File: src/rtl/wb_cmd_master_if.sv
// ---------------------------------------------------------------------------
// wb_cmd_master_if
// Bundles the command stream, the response stream and the Wishbone classic
// bus seen by wb_cmd_master into a single interface.
//
// Signals
//   cmd_valid_i / cmd_ready_o   command handshake
//   cmd_we_i, cmd_adr_i, cmd_dat_i, cmd_sel_i   command payload
//   rsp_valid_o / rsp_ready_i   response handshake
//   rsp_dat_o, rsp_err_o        response payload
//   wb_cyc_o, wb_stb_o, wb_we_o, wb_adr_o, wb_dat_o, wb_sel_o   Wishbone request
//   wb_dat_i, wb_ack_i, wb_err_i                                Wishbone reply
//
// Modports
//   master : the wb_cmd_master block itself (Wishbone initiator side)
//   slave  : the environment (command source, response sink, Wishbone slave)
// ---------------------------------------------------------------------------
interface wb_cmd_master_if #(
    parameter int ADDR_W = 32,
    parameter int DATA_W = 32
);
    logic                  cmd_valid_i;
    logic                  cmd_ready_o;
    logic                  cmd_we_i;
    logic [ADDR_W-1:0]     cmd_adr_i;
    logic [DATA_W-1:0]     cmd_dat_i;
    logic [DATA_W/8-1:0]   cmd_sel_i;

    logic                  rsp_valid_o;
    logic                  rsp_ready_i;
    logic [DATA_W-1:0]     rsp_dat_o;
    logic                  rsp_err_o;

    logic                  wb_cyc_o;
    logic                  wb_stb_o;
    logic                  wb_we_o;
    logic [ADDR_W-1:0]     wb_adr_o;
    logic [DATA_W-1:0]     wb_dat_o;
    logic [DATA_W/8-1:0]   wb_sel_o;
    logic [DATA_W-1:0]     wb_dat_i;
    logic                  wb_ack_i;
    logic                  wb_err_i;

    modport master (
        input  cmd_valid_i, cmd_we_i, cmd_adr_i, cmd_dat_i, cmd_sel_i,
        input  rsp_ready_i,
        input  wb_dat_i, wb_ack_i, wb_err_i,
        output cmd_ready_o,
        output rsp_valid_o, rsp_dat_o, rsp_err_o,
        output wb_cyc_o, wb_stb_o, wb_we_o, wb_adr_o, wb_dat_o, wb_sel_o
    );

    modport slave (
        output cmd_valid_i, cmd_we_i, cmd_adr_i, cmd_dat_i, cmd_sel_i,
        output rsp_ready_i,
        output wb_dat_i, wb_ack_i, wb_err_i,
        input  cmd_ready_o,
        input  rsp_valid_o, rsp_dat_o, rsp_err_o,
        input  wb_cyc_o, wb_stb_o, wb_we_o, wb_adr_o, wb_dat_o, wb_sel_o
    );
endinterface

File: src/rtl/wb_cmd_master.sv
// ---------------------------------------------------------------------------
// wb_cmd_master
// Wishbone classic single-transfer initiator. One accepted command becomes
// exactly one Wishbone read or write cycle; the outcome is returned on the
// response stream. Only one transfer is ever outstanding.
//
// Ports
//   clk_i    : clock, all logic on the rising edge
//   rst_n_i  : asynchronous active-low reset
//   bus      : wb_cmd_master_if.master (command, response, Wishbone signals)
//
// Parameters
//   ADDR_W      : address width
//   DATA_W      : data width, multiple of 8
//   TIMEOUT_CYC : BUS-state cycle limit, 1..65535 (timeout build only)
//
// Optional feature macro
//   WBM_TIMEOUT_EN : when defined, a BUS cycle that sees neither ack nor err
//                    for TIMEOUT_CYC cycles is aborted with an error response.
//                    When undefined, BUS waits for ack or err forever.
// ---------------------------------------------------------------------------
module wb_cmd_master #(
    parameter int ADDR_W      = 32,
    parameter int DATA_W      = 32,
    parameter int TIMEOUT_CYC = 255
) (
    input  logic              clk_i,
    input  logic              rst_n_i,
    wb_cmd_master_if.master   bus
);

    // Reject parameter sets the datapath cannot represent.
    generate
        if ((DATA_W % 8) != 0 || TIMEOUT_CYC < 1 || TIMEOUT_CYC > 65535) begin : gParamCheck
            $error("wb_cmd_master: illegal DATA_W or TIMEOUT_CYC");
        end
    endgenerate

    typedef enum logic [1:0] {
        IDLE = 2'd0,
        BUS  = 2'd1,
        RESP = 2'd2
    } state_t;

    state_t                r_state;
    logic                  r_cmdReady;
    logic                  r_cyc;
    logic                  r_we;
    logic [ADDR_W-1:0]     r_adr;
    logic [DATA_W-1:0]     r_dat;
    logic [DATA_W/8-1:0]   r_sel;
    logic                  r_rspValid;
    logic [DATA_W-1:0]     r_rspDat;
    logic                  r_rspErr;
    logic                  w_cmdFire;

`ifdef WBM_TIMEOUT_EN
    localparam logic [15:0] TO_LAST = 16'(TIMEOUT_CYC - 1);
    logic [15:0]           r_waitCnt;
    logic                  w_timeout;

    // The final permitted BUS cycle is the one where the count reaches
    // TIMEOUT_CYC-1; ack/err in that cycle still win over the abort.
    assign w_timeout = (r_waitCnt == TO_LAST);
`endif

    assign w_cmdFire = r_cmdReady & bus.cmd_valid_i;

    // Single registered FSM. Every output is a flop so the Wishbone side
    // never sees combinational paths from the command or response streams.
    // cmd_ready is only raised from the first edge after reset release,
    // and is re-raised on RESP exit so the next command can be taken
    // immediately in the following cycle.
    always_ff @(posedge clk_i or negedge rst_n_i) begin
        if (!rst_n_i) begin
            r_state    <= IDLE;
            r_cmdReady <= 1'b0;
            r_cyc      <= 1'b0;
            r_we       <= 1'b0;
            r_adr      <= '0;
            r_dat      <= '0;
            r_sel      <= '0;
            r_rspValid <= 1'b0;
            r_rspDat   <= '0;
            r_rspErr   <= 1'b0;
`ifdef WBM_TIMEOUT_EN
            r_waitCnt  <= '0;
`endif
        end else begin
            case (r_state)
                IDLE: begin
                    r_cmdReady <= 1'b1;
                    if (w_cmdFire) begin
                        r_cmdReady <= 1'b0;
                        r_we       <= bus.cmd_we_i;
                        r_adr      <= bus.cmd_adr_i;
                        r_dat      <= bus.cmd_dat_i;
                        r_sel      <= bus.cmd_sel_i;
                        r_cyc      <= 1'b1;
`ifdef WBM_TIMEOUT_EN
                        r_waitCnt  <= '0;
`endif
                        r_state    <= BUS;
                    end
                end

                BUS: begin
                    if (bus.wb_err_i) begin
                        r_cyc      <= 1'b0;
                        r_rspDat   <= '0;
                        r_rspErr   <= 1'b1;
                        r_rspValid <= 1'b1;
                        r_state    <= RESP;
                    end else if (bus.wb_ack_i) begin
                        r_cyc      <= 1'b0;
                        r_rspDat   <= r_we ? '0 : bus.wb_dat_i;
                        r_rspErr   <= 1'b0;
                        r_rspValid <= 1'b1;
                        r_state    <= RESP;
                    end
`ifdef WBM_TIMEOUT_EN
                    else if (w_timeout) begin
                        r_cyc      <= 1'b0;
                        r_rspDat   <= '0;
                        r_rspErr   <= 1'b1;
                        r_rspValid <= 1'b1;
                        r_state    <= RESP;
                    end else begin
                        r_waitCnt  <= r_waitCnt + 16'd1;
                    end
`endif
                end

                RESP: begin
                    if (bus.rsp_ready_i) begin
                        r_rspValid <= 1'b0;
                        r_cmdReady <= 1'b1;
                        r_state    <= IDLE;
                    end
                end

                default: begin
                    r_cyc      <= 1'b0;
                    r_rspValid <= 1'b0;
                    r_cmdReady <= 1'b0;
                    r_state    <= IDLE;
                end
            endcase
        end
    end

    assign bus.cmd_ready_o = r_cmdReady;
    assign bus.wb_cyc_o    = r_cyc;
    assign bus.wb_stb_o    = r_cyc;
    assign bus.wb_we_o     = r_we;
    assign bus.wb_adr_o    = r_adr;
    assign bus.wb_dat_o    = r_dat;
    assign bus.wb_sel_o    = r_sel;
    assign bus.rsp_valid_o = r_rspValid;
    assign bus.rsp_dat_o   = r_rspDat;
    assign bus.rsp_err_o   = r_rspErr;

endmodule

File: src/flat_wrapper.sv
// flat-port wrapper written by rule: the top's interface ports become plain ports
module wb_cmd_master_flat 
#(
    parameter int ADDR_W      = 32,
    parameter int DATA_W      = 32,
    parameter int TIMEOUT_CYC = 255
)
  (clk_i, rst_n_i, bus_cmd_valid_i, bus_cmd_we_i, bus_cmd_adr_i, bus_cmd_dat_i, bus_cmd_sel_i, bus_rsp_ready_i, bus_wb_dat_i, bus_wb_ack_i, bus_wb_err_i, bus_cmd_ready_o, bus_rsp_valid_o, bus_rsp_dat_o, bus_rsp_err_o, bus_wb_cyc_o, bus_wb_stb_o, bus_wb_we_o, bus_wb_adr_o, bus_wb_dat_o, bus_wb_sel_o);
  wb_cmd_master_if #(.ADDR_W(ADDR_W), .DATA_W(DATA_W)) bus_i ();
  input  logic clk_i;
  input  logic rst_n_i;
  input wire logic [$bits(bus_i.cmd_valid_i)-1:0] bus_cmd_valid_i;
  input wire logic [$bits(bus_i.cmd_we_i)-1:0] bus_cmd_we_i;
  input wire logic [$bits(bus_i.cmd_adr_i)-1:0] bus_cmd_adr_i;
  input wire logic [$bits(bus_i.cmd_dat_i)-1:0] bus_cmd_dat_i;
  input wire logic [$bits(bus_i.cmd_sel_i)-1:0] bus_cmd_sel_i;
  input wire logic [$bits(bus_i.rsp_ready_i)-1:0] bus_rsp_ready_i;
  input wire logic [$bits(bus_i.wb_dat_i)-1:0] bus_wb_dat_i;
  input wire logic [$bits(bus_i.wb_ack_i)-1:0] bus_wb_ack_i;
  input wire logic [$bits(bus_i.wb_err_i)-1:0] bus_wb_err_i;
  output wire logic [$bits(bus_i.cmd_ready_o)-1:0] bus_cmd_ready_o;
  output wire logic [$bits(bus_i.rsp_valid_o)-1:0] bus_rsp_valid_o;
  output wire logic [$bits(bus_i.rsp_dat_o)-1:0] bus_rsp_dat_o;
  output wire logic [$bits(bus_i.rsp_err_o)-1:0] bus_rsp_err_o;
  output wire logic [$bits(bus_i.wb_cyc_o)-1:0] bus_wb_cyc_o;
  output wire logic [$bits(bus_i.wb_stb_o)-1:0] bus_wb_stb_o;
  output wire logic [$bits(bus_i.wb_we_o)-1:0] bus_wb_we_o;
  output wire logic [$bits(bus_i.wb_adr_o)-1:0] bus_wb_adr_o;
  output wire logic [$bits(bus_i.wb_dat_o)-1:0] bus_wb_dat_o;
  output wire logic [$bits(bus_i.wb_sel_o)-1:0] bus_wb_sel_o;
  assign bus_i.cmd_valid_i = bus_cmd_valid_i;
  assign bus_i.cmd_we_i = bus_cmd_we_i;
  assign bus_i.cmd_adr_i = bus_cmd_adr_i;
  assign bus_i.cmd_dat_i = bus_cmd_dat_i;
  assign bus_i.cmd_sel_i = bus_cmd_sel_i;
  assign bus_i.rsp_ready_i = bus_rsp_ready_i;
  assign bus_i.wb_dat_i = bus_wb_dat_i;
  assign bus_i.wb_ack_i = bus_wb_ack_i;
  assign bus_i.wb_err_i = bus_wb_err_i;
  assign bus_cmd_ready_o = bus_i.cmd_ready_o;
  assign bus_rsp_valid_o = bus_i.rsp_valid_o;
  assign bus_rsp_dat_o = bus_i.rsp_dat_o;
  assign bus_rsp_err_o = bus_i.rsp_err_o;
  assign bus_wb_cyc_o = bus_i.wb_cyc_o;
  assign bus_wb_stb_o = bus_i.wb_stb_o;
  assign bus_wb_we_o = bus_i.wb_we_o;
  assign bus_wb_adr_o = bus_i.wb_adr_o;
  assign bus_wb_dat_o = bus_i.wb_dat_o;
  assign bus_wb_sel_o = bus_i.wb_sel_o;
  wb_cmd_master #(.ADDR_W(ADDR_W), .DATA_W(DATA_W), .TIMEOUT_CYC(TIMEOUT_CYC)) u_core (.clk_i(clk_i), .rst_n_i(rst_n_i), .bus(bus_i));
endmodule
File: config.mk
export PLATFORM = asap7
export DESIGN_NAME = wb_cmd_master_flat
export DESIGN_NICKNAME = d
export VERILOG_FILES = /design/src/rtl/wb_cmd_master_if.sv /design/src/rtl/wb_cmd_master.sv /design/src/flat_wrapper.sv
export SDC_FILE = /design/constraint.sdc
export NUM_CORES = 1
export LEC_CHECK = 0
export ABC_CLOCK_PERIOD_IN_PS = 195
export BUFFER_PORTS_ARGS = -buffer_cell BUFx4_ASAP7_75t_R
export CAP_MARGIN = 10
export CORE_AREA = 0.8 0.8 15.2 15.4
export CORNER = TC
export CTS_CLUSTER_DIAMETER = 10
export DETAILED_ROUTE_END_ITERATION = 8
export DIE_AREA = 0 0 16 16.2
export PLACE_DENSITY = 0.68
export SLEW_MARGIN = 20
export SYNTH_ARGS = -nofsm -noshare
export SYNTH_HDL_FRONTEND = slang
export SYNTH_SLANG_ARGS = --single-unit
File: constraint.sdc
# times in ps, capacitances in fF
create_clock -name clk_i -period 195 [get_ports clk_i]
set_clock_uncertainty 5 [all_clocks]
set_input_delay 39 -clock clk_i [delete_from_list [all_inputs] [get_ports clk_i]]
set_output_delay 39 -clock clk_i [all_outputs]
set_load 0.5 [all_outputs]
; ---- After elaboration in Yosys (flattened, before gate mapping)
; Index checks and enable logic that the tools add are counted.
[totals]
ff_bits = 107
[classes]
bitwise = 4
n_reduce_logical = 8
eq_ne = 5
n_mux = 20
[op_table]
columns = cell, count
row1 = $mux W32, 3
row2 = $mux W1, 9
row3 = $pmux W1 S3, 3
row4 = $reduce_and A3 Y1, 3
row5 = $mux W2, 4
row6 = $pmux W2 S3, 1
row7 = $reduce_and A2 Y1, 3
row8 = $ne A3 B3 Y1 const B, 1
row9 = $not A1 Y1, 3
row10 = $eq A2 B1 Y1 const B, 1
row11 = $eq A2 B2 Y1 const B, 1
row12 = $logic_not A2 Y1, 1
row13 = $ne A2 B1 Y1 const B, 1
row14 = $ne A2 B2 Y1 const B, 1
row15 = $reduce_bool A2 Y1, 1
row16 = $and A1 B1 Y1, 1

; ---- Depth between registers and ports, before layout
; Gate-level depths: netlist of run 1.
[depth]
ltp_word = 3
mapped_depth = 6

; ---- Least setup slack after synthesis of run 1
; OpenSTA, ideal clock, no wires.
[synth_timing]
path_type = register -> register
start = register u_core.r_state[0]
end = register u_core.r_rspDat[10] (netlist: u_core.bus.rsp_dat_o[10])
n_path_buf = 3
path_slack_ps = -24.1
path_stages_with_launch = 7
setup_time_ps = 18.8
t_arrival_ps = 195.3
required_ps = 171.2
path_cell_list = DFFASRHQNx1 BUFx6f INVx2 BUFx4f BUFx3 AO31x2 OA21x2
[synth_via]
elab_chain_len = 2
[synth_lines]
columns = item, line_no
row1 = from (decl), wb_cmd_master.sv:45  ; state_t r_state;
row2 = from (signal assigned), wb_cmd_master.sv:76  ; r_state <= IDLE;
row3 = from (signal assigned), wb_cmd_master.sv:103  ; r_state <= BUS;
row4 = from (signal assigned), wb_cmd_master.sv:113  ; r_state <= RESP;
row5 = $eq A2 B1 Y1, wb_cmd_master.sv:90  ; case (r_state)
row6 = $reduce_and A2 Y1 (no source line), --
row7 = to (signal assigned), wb_cmd_master.sv:116  ; r_rspDat <= r_we ? '0 : bus.wb_dat_i;
row8 = to (decl), wb_cmd_master.sv:53  ; logic [DATA_W-1:0] r_rspDat;
; Every way passes these cells.
; A chain may end at the register's enable or synchronous reset.

; ---- Final worst setup path of run 1
[layout_timing]
start = register u_core.r_cmdReady (netlist: u_core.bus.cmd_ready_o)
end = register u_core.r_dat[11] (netlist: u_core.bus.wb_dat_o[11])
[layout_via]
elab_chain_len = 2
[layout_lines]
columns = item, line_no
row1 = from (decl), wb_cmd_master.sv:46  ; logic r_cmdReady;
row2 = from (signal assigned), wb_cmd_master.sv:77  ; r_cmdReady <= 1'b0;
row3 = from (signal assigned), wb_cmd_master.sv:92  ; r_cmdReady <= 1'b1;
row4 = from (signal assigned), wb_cmd_master.sv:94  ; r_cmdReady <= 1'b0;
row5 = $and A1 B1 Y1, wb_cmd_master.sv:67  ; assign w_cmdFire = r_cmdReady & bus.cmd_valid_i;
row6 = $reduce_and A2 Y1 (no source line), --
row7 = to (signal assigned), wb_cmd_master.sv:97  ; r_dat <= bus.cmd_dat_i;
row8 = to (decl), wb_cmd_master.sv:50  ; logic [DATA_W-1:0] r_dat;
; Every way passes these cells.

==> flow_summary.ini, run 1 <==
[floorplanning]
fp-row-count = 54
core_area_um2 = 209
chipHeight_um = 16.2
start_util = 0.387
die_area_um2 = 259
io_pins = 213
die_x_um = 16

[cts]
clockBufferDepth = 2
path_clk_slew_ps = 32
cts_root_buf = BUFx4
h-tree-depth = 3
clk_latency_ps = 67
tritoncts = done
numCtsBuffers = 9
cts.sinks = 107

[detailed_routing]
ant_nets = 0
drc = 0
postRouteWirelength_um = 2260
via_per_inst = 6.55
wl_per_cell_um = 2.08
first_pass_iters = 4
num_vias = 7111
drt_iter0_drc = 152

[global_route]
overflow = 0
grt_usage = 0.102
use_m4 = 0.0327
busiest_layer = M2
grt_pass1_wl_um = 3390
grt_pass1_vias = 6520
grtUsagem3 = 0.202
m2_usage = 0.238
grt_max_degree = 41

[timing]
slew_headroom = 0.665
rsz0062_at_grt = true
final-setup-viol-count = 212
fin_ws_ps = -46.2
fin_crit_ps = 241
maxSlewViolCount = 0
fmax_mhz = 4150
worstMarginPinSlew_ps = 107
finalHoldViolCount = 0
layout_worst_path_cycle_share = 1.24

[synth]
synth-seq-cells = 107
synth_fa_ha_area_frac = 0
synthArstFlopShare = 1.00
synth_top_area_share = 0.500
synth_warnings = 1
synthXorXnorAreaFrac = 0
synth-simple-area-share = 0.145
synth_ff_type = DFFASRHQNx1
synth_area_leaders = DFFASRHQNx1 50%, AND5x1 9.9%, AO31x2 9.2%, INVx1 5.8%, AO21x2 5.4%
syn_area_um2 = 81.1
synthCells = 527
synth-seq-area-share = 0.500
syn_avg_cell_area_um2 = 0.154
synth_area_leader_cell = DFFASRHQNx1
synth_comb_area_leader = compound AO/OA/AOI/OAI gates
synth-compound-area-share = 0.225
synth.distinct_cells = 26

[pwr]
irDropWorstVdd_v = 0.00863
power_density_nw_per_um2 = 35800
p_leak_nw = 108

[worst_setup_path]
r2r_slack_ps = -46
required_ps = 254
crit_path_end_kind = flop
criticalPathCategory = flop to flop
arrival_ps = 300
reg2reg_depth = 4
crit_fanout = 22
r2r_start = u_core.bus.cmd_ready_o
start_kind = flop
worstReg2RegEnd = u_core.bus.wb_dat_o[11]

[hold_path]
min_from = bus_wb_dat_i[7]
hold_depth = 3
holdPathEnd = u_core.bus.rsp_dat_o[7]
worstHoldPathType = input port to flop

[cells_and_area]
fin_cells = 1085
n_fill_cell = 994
area_delta_synth_final_pct = 60.5
design_area_um2 = 130
antenna-diode-count = 0
final_nets = 1079
drive_gt1_frac = 0.580
utilization = 0.621

[placement]
place.gp.congestion = 0.542
portBuffers = 212
placement.setup.worst_slack_ps = -17.7
placed_cell_area_um2 = 111
dp_hpwl_um = 1470
post-place-cells = 940

[status]
violations = setup timing
status = complete, but fails checks

[flow_run]
drv_cap = 0
logic make-up after synthesis:
kind of cell,count (synthesis)
buffers and inverters,170
other,1
flip-flops,107
AO/OA/AOI/OAI,140
AND/OR/NAND/NOR,109
worst max-delay path, cell delays in order, from the launching register on:
cell and delay [ps]:
DFFASRHQNx1 71, BUFx3 26, OR4x2 63, BUFx6f 35, AO21x2 31
power by group:
part	internal [mW]	leakage (nW)	total [mW]	switching, mW
Clock	0.151	2.32	0.378	0.227
Combinational	1.91	87.2	3.04	1.12
Sequential	1.11	18.5	1.24	0.135
Total	3.17	108	4.66	1.49
flip-flops by register name, indices dropped and copies added (netlist names):
register,flops
u_core.bus.wb_cyc_o,1
u_core.bus.wb_adr_o,32
u_core.bus.cmd_ready_o,1
u_core.bus.wb_we_o,1
u_core.bus.rsp_err_o,1
u_core.bus.rsp_valid_o,1
u_core.r_state,2
u_core.bus.wb_dat_o,32
u_core.bus.rsp_dat_o,32
u_core.bus.wb_sel_o,4
routing by layer:
layer | up-vias | part of all wire | routed length (µm)
M3 | 549 | 0.49 | 1110
M7 | - | 0 | 0
M1 | 2615 | - | -
M6 | 0 | 0 | 0
M4 | 106 | 0.11 | 254
M2 | 3841 | 0.36 | 822
M5 | 0 | 0.033 | 74
per-stage QoR:
| step | power [mW] | TNS (ps) | hold WS, ps |
|---|---|---|---|
| 3_5_place_dp | 3.39 | -1295 | 50.3 |
| 4_1_cts | 4.35 | -5149 | 1.84 |
| 2_1_floorplan | 2.64 | -1325 | 12.8 |
| 5_1_grt | 4.81 | -6477 | 0.957 |
| 6_report | 4.66 | -5140 | 4.96 |
| 3_3_place_gp | 3.38 | -1170 | 50.6 |
placed cells by master (no fill, tap or decap), drive strengths merged, types with 2 or more instances in the layout:
cell type / count
DFFASRHQN: 107
BUF: 400
AO31: 32
INV: 114
NAND2: 2
TIEHI: 107
OR2: 2
AO21: 69
OR3: 2
AND3: 32
OA21: 34
AND5: 69
timing repair:
item                                    CTS  global route
hold buffers                              4             1
endpoints found under the setup margin  213           213
gates resized for setup                 176            85
setup buffers                            77            44
hold endpoints to repair                 25             1
cloned                                   11             2
pin swaps                                25            17
cell usage after synthesis (3+ instances only):
library cell	n
BUFx2	39
BUFx6f	6
AND3x1	32
AO21x2	43
DFFASRHQNx1	107
BUFx12f	3
INVx1	108
AO21x1	26
AO31x2	32
AND5x1	69
OA21x2	34
BUFx3	10
worst max-delay path by stage:
| stage | end | from | depth (start not counted) | slack [ps] |
|---|---|---|---|---|
| 2_1_floorplan | u_core.bus.wb_cyc_o | u_core.r_state[0] | 6 | -17 |
| 3_3_place_gp | u_core.bus.wb_adr_o[0] | u_core.bus.cmd_ready_o | 4 | -16 |
| 3_5_place_dp | u_core.bus.wb_adr_o[0] | u_core.bus.cmd_ready_o | 4 | -18 |
| 4_1_cts | bus_cmd_ready_o | u_core.bus.cmd_ready_o | 3 | -43 |
| 5_1_grt | bus_cmd_ready_o | u_core.bus.cmd_ready_o | 3 | -50 |
| 6_report | u_core.bus.wb_dat_o[11] | u_core.bus.cmd_ready_o | 4 | -46 |
area by class of cell:
type	count	area (µm²)	area share
timing repair buffer	388	44.2	0.340
sequential	107	40.6	0.312
multi-input combinational	249	30.0	0.231
inverter	110	5.54	0.0426
tie	107	4.68	0.0360
tap	108	3.15	0.0242
clock buffer	12	1.47	0.0113
clock inverter	4	0.379	0.00291
No activity file was read; power rests on OpenSTA's default activity.
==> inputs of run 2 (changes only) <==
- CORE_AREA: 0.8 0.8 15.2 15.4 -> 0.8 0.8 14.1 14.3
- DIE_AREA: 0 0 16 16.2 -> 0 0 14.9 15.1
- PLACE_DENSITY: 0.68 -> 0.77
==> flow_summary.ini, run 2 (synthesis gave the netlist of run 1 again) <==
[status]
status = complete, but fails checks
violations = setup timing

[global_route]
grt_usage = 0.118
use_m4 = 0.0480
grt_pass1_wl_um = 3400
grtUsagem3 = 0.239
m2_usage = 0.258
grt_pass1_vias = 6555
overflow = 0
grt_max_degree = 70
busiest_layer = M2

[timing]
worstMarginPinSlew_ps = 121
maxSlewViolCount = 0
final-setup-viol-count = 212
fin_crit_ps = 239
layout_worst_path_cycle_share = 1.23
finalHoldViolCount = 0
fmax_mhz = 4180
fin_ws_ps = -44.2
rsz0062_at_grt = true
slew_headroom = 0.623

[placement]
dp_hpwl_um = 1530
place.gp.congestion = 0.550
post-place-cells = 926
placed_cell_area_um2 = 110
placement.setup.worst_slack_ps = -18.9
portBuffers = 212

[detailed_routing]
first_pass_iters = 4
postRouteWirelength_um = 2340
drc = 0
wl_per_cell_um = 2.19
ant_nets = 0
drt_iter0_drc = 179
num_vias = 7293
via_per_inst = 6.82

[floorplanning]
chipHeight_um = 15.1
die_area_um2 = 225
core_area_um2 = 176
fp-row-count = 49
start_util = 0.461
die_x_um = 14.9
io_pins = 213

[cells_and_area]
drive_gt1_frac = 0.587
fin_cells = 1070
area_delta_synth_final_pct = 59.0
final_common_cell = BUFx3
design_area_um2 = 129
n_fill_cell = 709
layout_common_cells = 120 x BUFx3, 119 x BUFx4, 107 x DFFASRHQNx1, 107 x TIEHIx1, 87 x BUFx6f
antenna-diode-count = 0
final_nets = 1074

[pwr]
power_frac_clock = 0.082
seq_power_share = 0.266
power_density_nw_per_um2 = 36400
comb_power_share = 0.652
switchingPower_mw = 1.51
p_int_mw = 3.18
p_leak_nw = 107
irDropWorstVdd_v = 0.0100
switching_share = 0.321

[hold_path]
worstHoldPathType = input port to async pin

[cts]
numCtsBuffers = 9
path_clk_slew_ps = 30
tritoncts = done
h-tree-depth = 3
cts.sinks = 107
cts_root_buf = BUFx4
clk_latency_ps = 66
clockBufferDepth = 2

[worst_setup_path]
crit_fanout = 11
criticalPathCategory = flop to flop
crit_buf_inv = 4
crit_chain = INVx2 -> BUFx3 -> BUFx6f -> BUFx12f -> AND5x1 -> AO21x1
crit_path_end_kind = flop
arrival_ps = 283
cpLargestDelayFamily = buffers and inverters
critPathSlowestCell = DFFASRHQNx1
required_ps = 239
slowest_delay_ps = 70
start_kind = flop

[flow_run]
drv_cap = 0
## run 2: cell count changes in the layout (fill, tap and decap cells not counted), sizes merged
cell	delta
BUF	-3
INV	-2
## run 2: final timing paths
check                                                end  slack [ps]  cells after the start                    from
min in group clk_i               u_core.bus.rsp_dat_o[7]           8                      3         bus_wb_dat_i[7]
worst max-delay path              u_core.bus.wb_sel_o[1]         -44                      6  u_core.bus.cmd_ready_o
worst max register to register    u_core.bus.wb_sel_o[1]         -44                      6  u_core.bus.cmd_ready_o
worst min-delay path             u_core.bus.wb_dat_o[16]           6                      3                 rst_n_i
worst min register to register      u_core.bus.rsp_err_o          66                      2    u_core.bus.rsp_err_o
max in group asynchronous       u_core.bus.rsp_dat_o[18]         120                      3                 rst_n_i
## run 2: repair_timing
action / CTS / global route
hold buffers: 4 / 0
endpoints found under the setup margin: 211 / 213
endpoints found under the hold margin: 28 / 0
cloned: 8 / 5
setup buffers: 65 / 46
pin swaps: 34 / 0
gates resized for setup: 201 / 56
## run 2: worst min-delay path, delay by kind of cell
family / cells / cell delay [ps]
buffers and inverters: 3 / 72
## run 2: cell type report
type                       count  area, µm²  share of cell area
tap                           98       2.86              0.0222
multi-input combinational    249       30.0               0.233
clock buffer                  14       1.78              0.0138
tie                          107       4.68              0.0363
clock inverter                 2      0.160             0.00124
inverter                     110       5.69              0.0441
sequential                   107       40.6               0.315
timing repair buffer         383       43.2               0.335
## run 2: power by group through the flow
stage	Combinational (mW)	Sequential [mW]	Clock (mW)
final	3.06	1.25	0.384
after global routing	3.16	1.27	0.400
after CTS	2.71	1.23	0.383
after detailed placement	2.16	1.24	0
after floorplan	1.42	1.22	0
after global placement	2.13	1.23	0
## run 2: per-layer routing
layer	up-vias	wire [µm]
M7	-	0
M6	0	0
M5	0	74
M4	88	343
M3	701	1160
M2	3899	759
M1	2605	-
## run 2: through the flow
| stage | TNS, ps | util | hold WS (ps) | power [mW] |
|---|---|---|---|---|
| 3_3_place_gp | -1286 | 0.626 | 49.2 | 3.37 |
| 5_1_grt | -5836 | 0.733 | 3.35 | 4.82 |
| 4_1_cts | -4513 | 0.698 | 4.09 | 4.33 |
| 3_5_place_dp | -1604 | 0.626 | 50.3 | 3.40 |
| 6_report | -4550 | 0.733 | 6.21 | 4.69 |
| 2_1_floorplan | -1325 | - | 12.8 | 2.64 |
==> inputs of run 3 (changes only) <==
- HOLD_SLACK_MARGIN: default -> 15.0
==> flow_summary.ini, run 3 (synthesis gave the netlist of run 1 again) <==
[pwr]
p_leak_nw = 116
power_density_nw_per_um2 = 35100
irDropWorstVdd_v = 0.0101

[timing]
fmax_mhz = 4160
tns_ps = -4784
layout_worst_path_cycle_share = 1.23
fin_crit_ps = 241
slew_headroom = 0.613
maxSlewViolCount = 0
final-setup-viol-count = 212
worstMarginPinSlew_ps = 124
rsz0062_at_grt = true
finalHoldViolCount = 0
fin_ws_ps = -45.6

[cells_and_area]
final_common_cell = BUFx3
design_area_um2 = 138
final_nets = 1195
area_delta_synth_final_pct = 70.5
antenna-diode-count = 0
utilization = 0.786
layout_common_cells = 132 x BUFx3, 118 x BUFx4, 109 x BUFx2, 107 x DFFASRHQNx1, 107 x TIEHIx1
drive_gt1_frac = 0.633

[cts]
cts.sinks = 107
tritoncts = done
clockBufferDepth = 2
clk_latency_ps = 67
cts_root_buf = BUFx4
numCtsBuffers = 9
h-tree-depth = 3
path_clk_slew_ps = 30

[detailed_routing]
first_pass_iters = 4
via_per_inst = 6.76
postRouteWirelength_um = 2670
drt_iter0_drc = 158
ant_nets = 0
drc = 0
wl_per_cell_um = 2.24
num_vias = 8048

[placement]
place.gp.congestion = 0.550
portBuffers = 212
dp_hpwl_um = 1530
placed_cell_area_um2 = 110

[floorplanning]
io_pins = 213
core_area_um2 = 176
chipHeight_um = 15.1
fp-row-count = 49
die_area_um2 = 225
start_util = 0.461
die_x_um = 14.9

[global_route]
grt_pass1_vias = 7224
overflow = 0
grt_usage = 0.130
grt_max_degree = 70
grt_pass1_wl_um = 3750

[flow_run]
drv_cap = 0

[status]
status = complete, but fails checks
violations = setup timing

[worst_setup_path]
criticalPathCategory = flop to flop
r2r_start = u_core.bus.cmd_ready_o
required_ps = 238
start_kind = flop
crit_fanout = 11
arrival_ps = 284
crit_path_end_kind = flop
r2r_slack_ps = -46
worstReg2RegEnd = u_core.bus.wb_adr_o[25]
reg2reg_depth = 6

[hold_path]
worstHoldPathType = input port to async pin
run 3: metal layers:
metal  wire length (µm)  vias up  GRT usage
M1                    -     2847          -
M2                  800     4230      0.274
M3                 1350      851      0.275
M4                  406      118     0.0417
M5                  105        2     0.0419
M6                    0        0          0
M7                    0        -          0
run 3: final cells by class:
type	count	area, µm²
Clock buffer	14	1.78
Tie cell	107	4.68
Sequential cell	107	40.6
Timing Repair Buffer	504	52.5
Fill cell	599	37.6
Tap cell	98	2.86
Clock inverter	2	0.160
Inverter	110	5.69
Multi-Input combinational cell	249	30.0
run 3: power breakdown:
group,internal (mW),switching [mW],leakage [nW]
Clock,0.175,0.209,2.48
Sequential,1.11,0.148,18.5
Combinational,1.99,1.22,95.3
Total,3.28,1.57,116
run 3: how the worst max path moves through the flow:
stage                     slack [ps]                    from  cells after the start                      end
final                            -46  u_core.bus.cmd_ready_o                      6  u_core.bus.wb_adr_o[25]
after global routing             -49  u_core.bus.cmd_ready_o                      6  u_core.bus.wb_adr_o[25]
after CTS                        -40  u_core.bus.cmd_ready_o                      3          bus_cmd_ready_o
after detailed placement         -19       u_core.r_state[0]                      4   u_core.bus.wb_adr_o[0]
after global placement           -15       u_core.r_state[0]                      4  u_core.bus.wb_adr_o[26]
after floorplan                  -17       u_core.r_state[0]                      6      u_core.bus.wb_cyc_o
run 3: timing repair:
| action | CTS | global route |
|---|---|---|
| hold endpoints to repair | 135 | 0 |
| hold buffers | 108 | 0 |
| resized for setup | 201 | 65 |
| endpoints found under the setup margin | 211 | 213 |
| setup buffers | 65 | 61 |
| gates cloned | 8 | 7 |
| pin swaps | 34 | 1 |
run 3: critical path, cell delays in order, from the launching register on:
cell and delay [ps]:
DFFASRHQNx1 70, INVx2 19, BUFx3 23, BUFx6f 22, BUFx12f 20, AND5x1 40
AO21x1 21
run 3: per-stage QoR:
stage	hold WS, ps	setup WS (ps)	power [mW]	std cells
after floorplan	12.8	-16.7	2.64	633
after global placement	49.2	-14.6	3.37	926
after detailed placement	50.3	-18.9	3.40	926
after CTS	19.8	-40.2	4.36	1123
after global routing	19.5	-49.3	4.98	1191
final	21.3	-45.6	4.85	1191
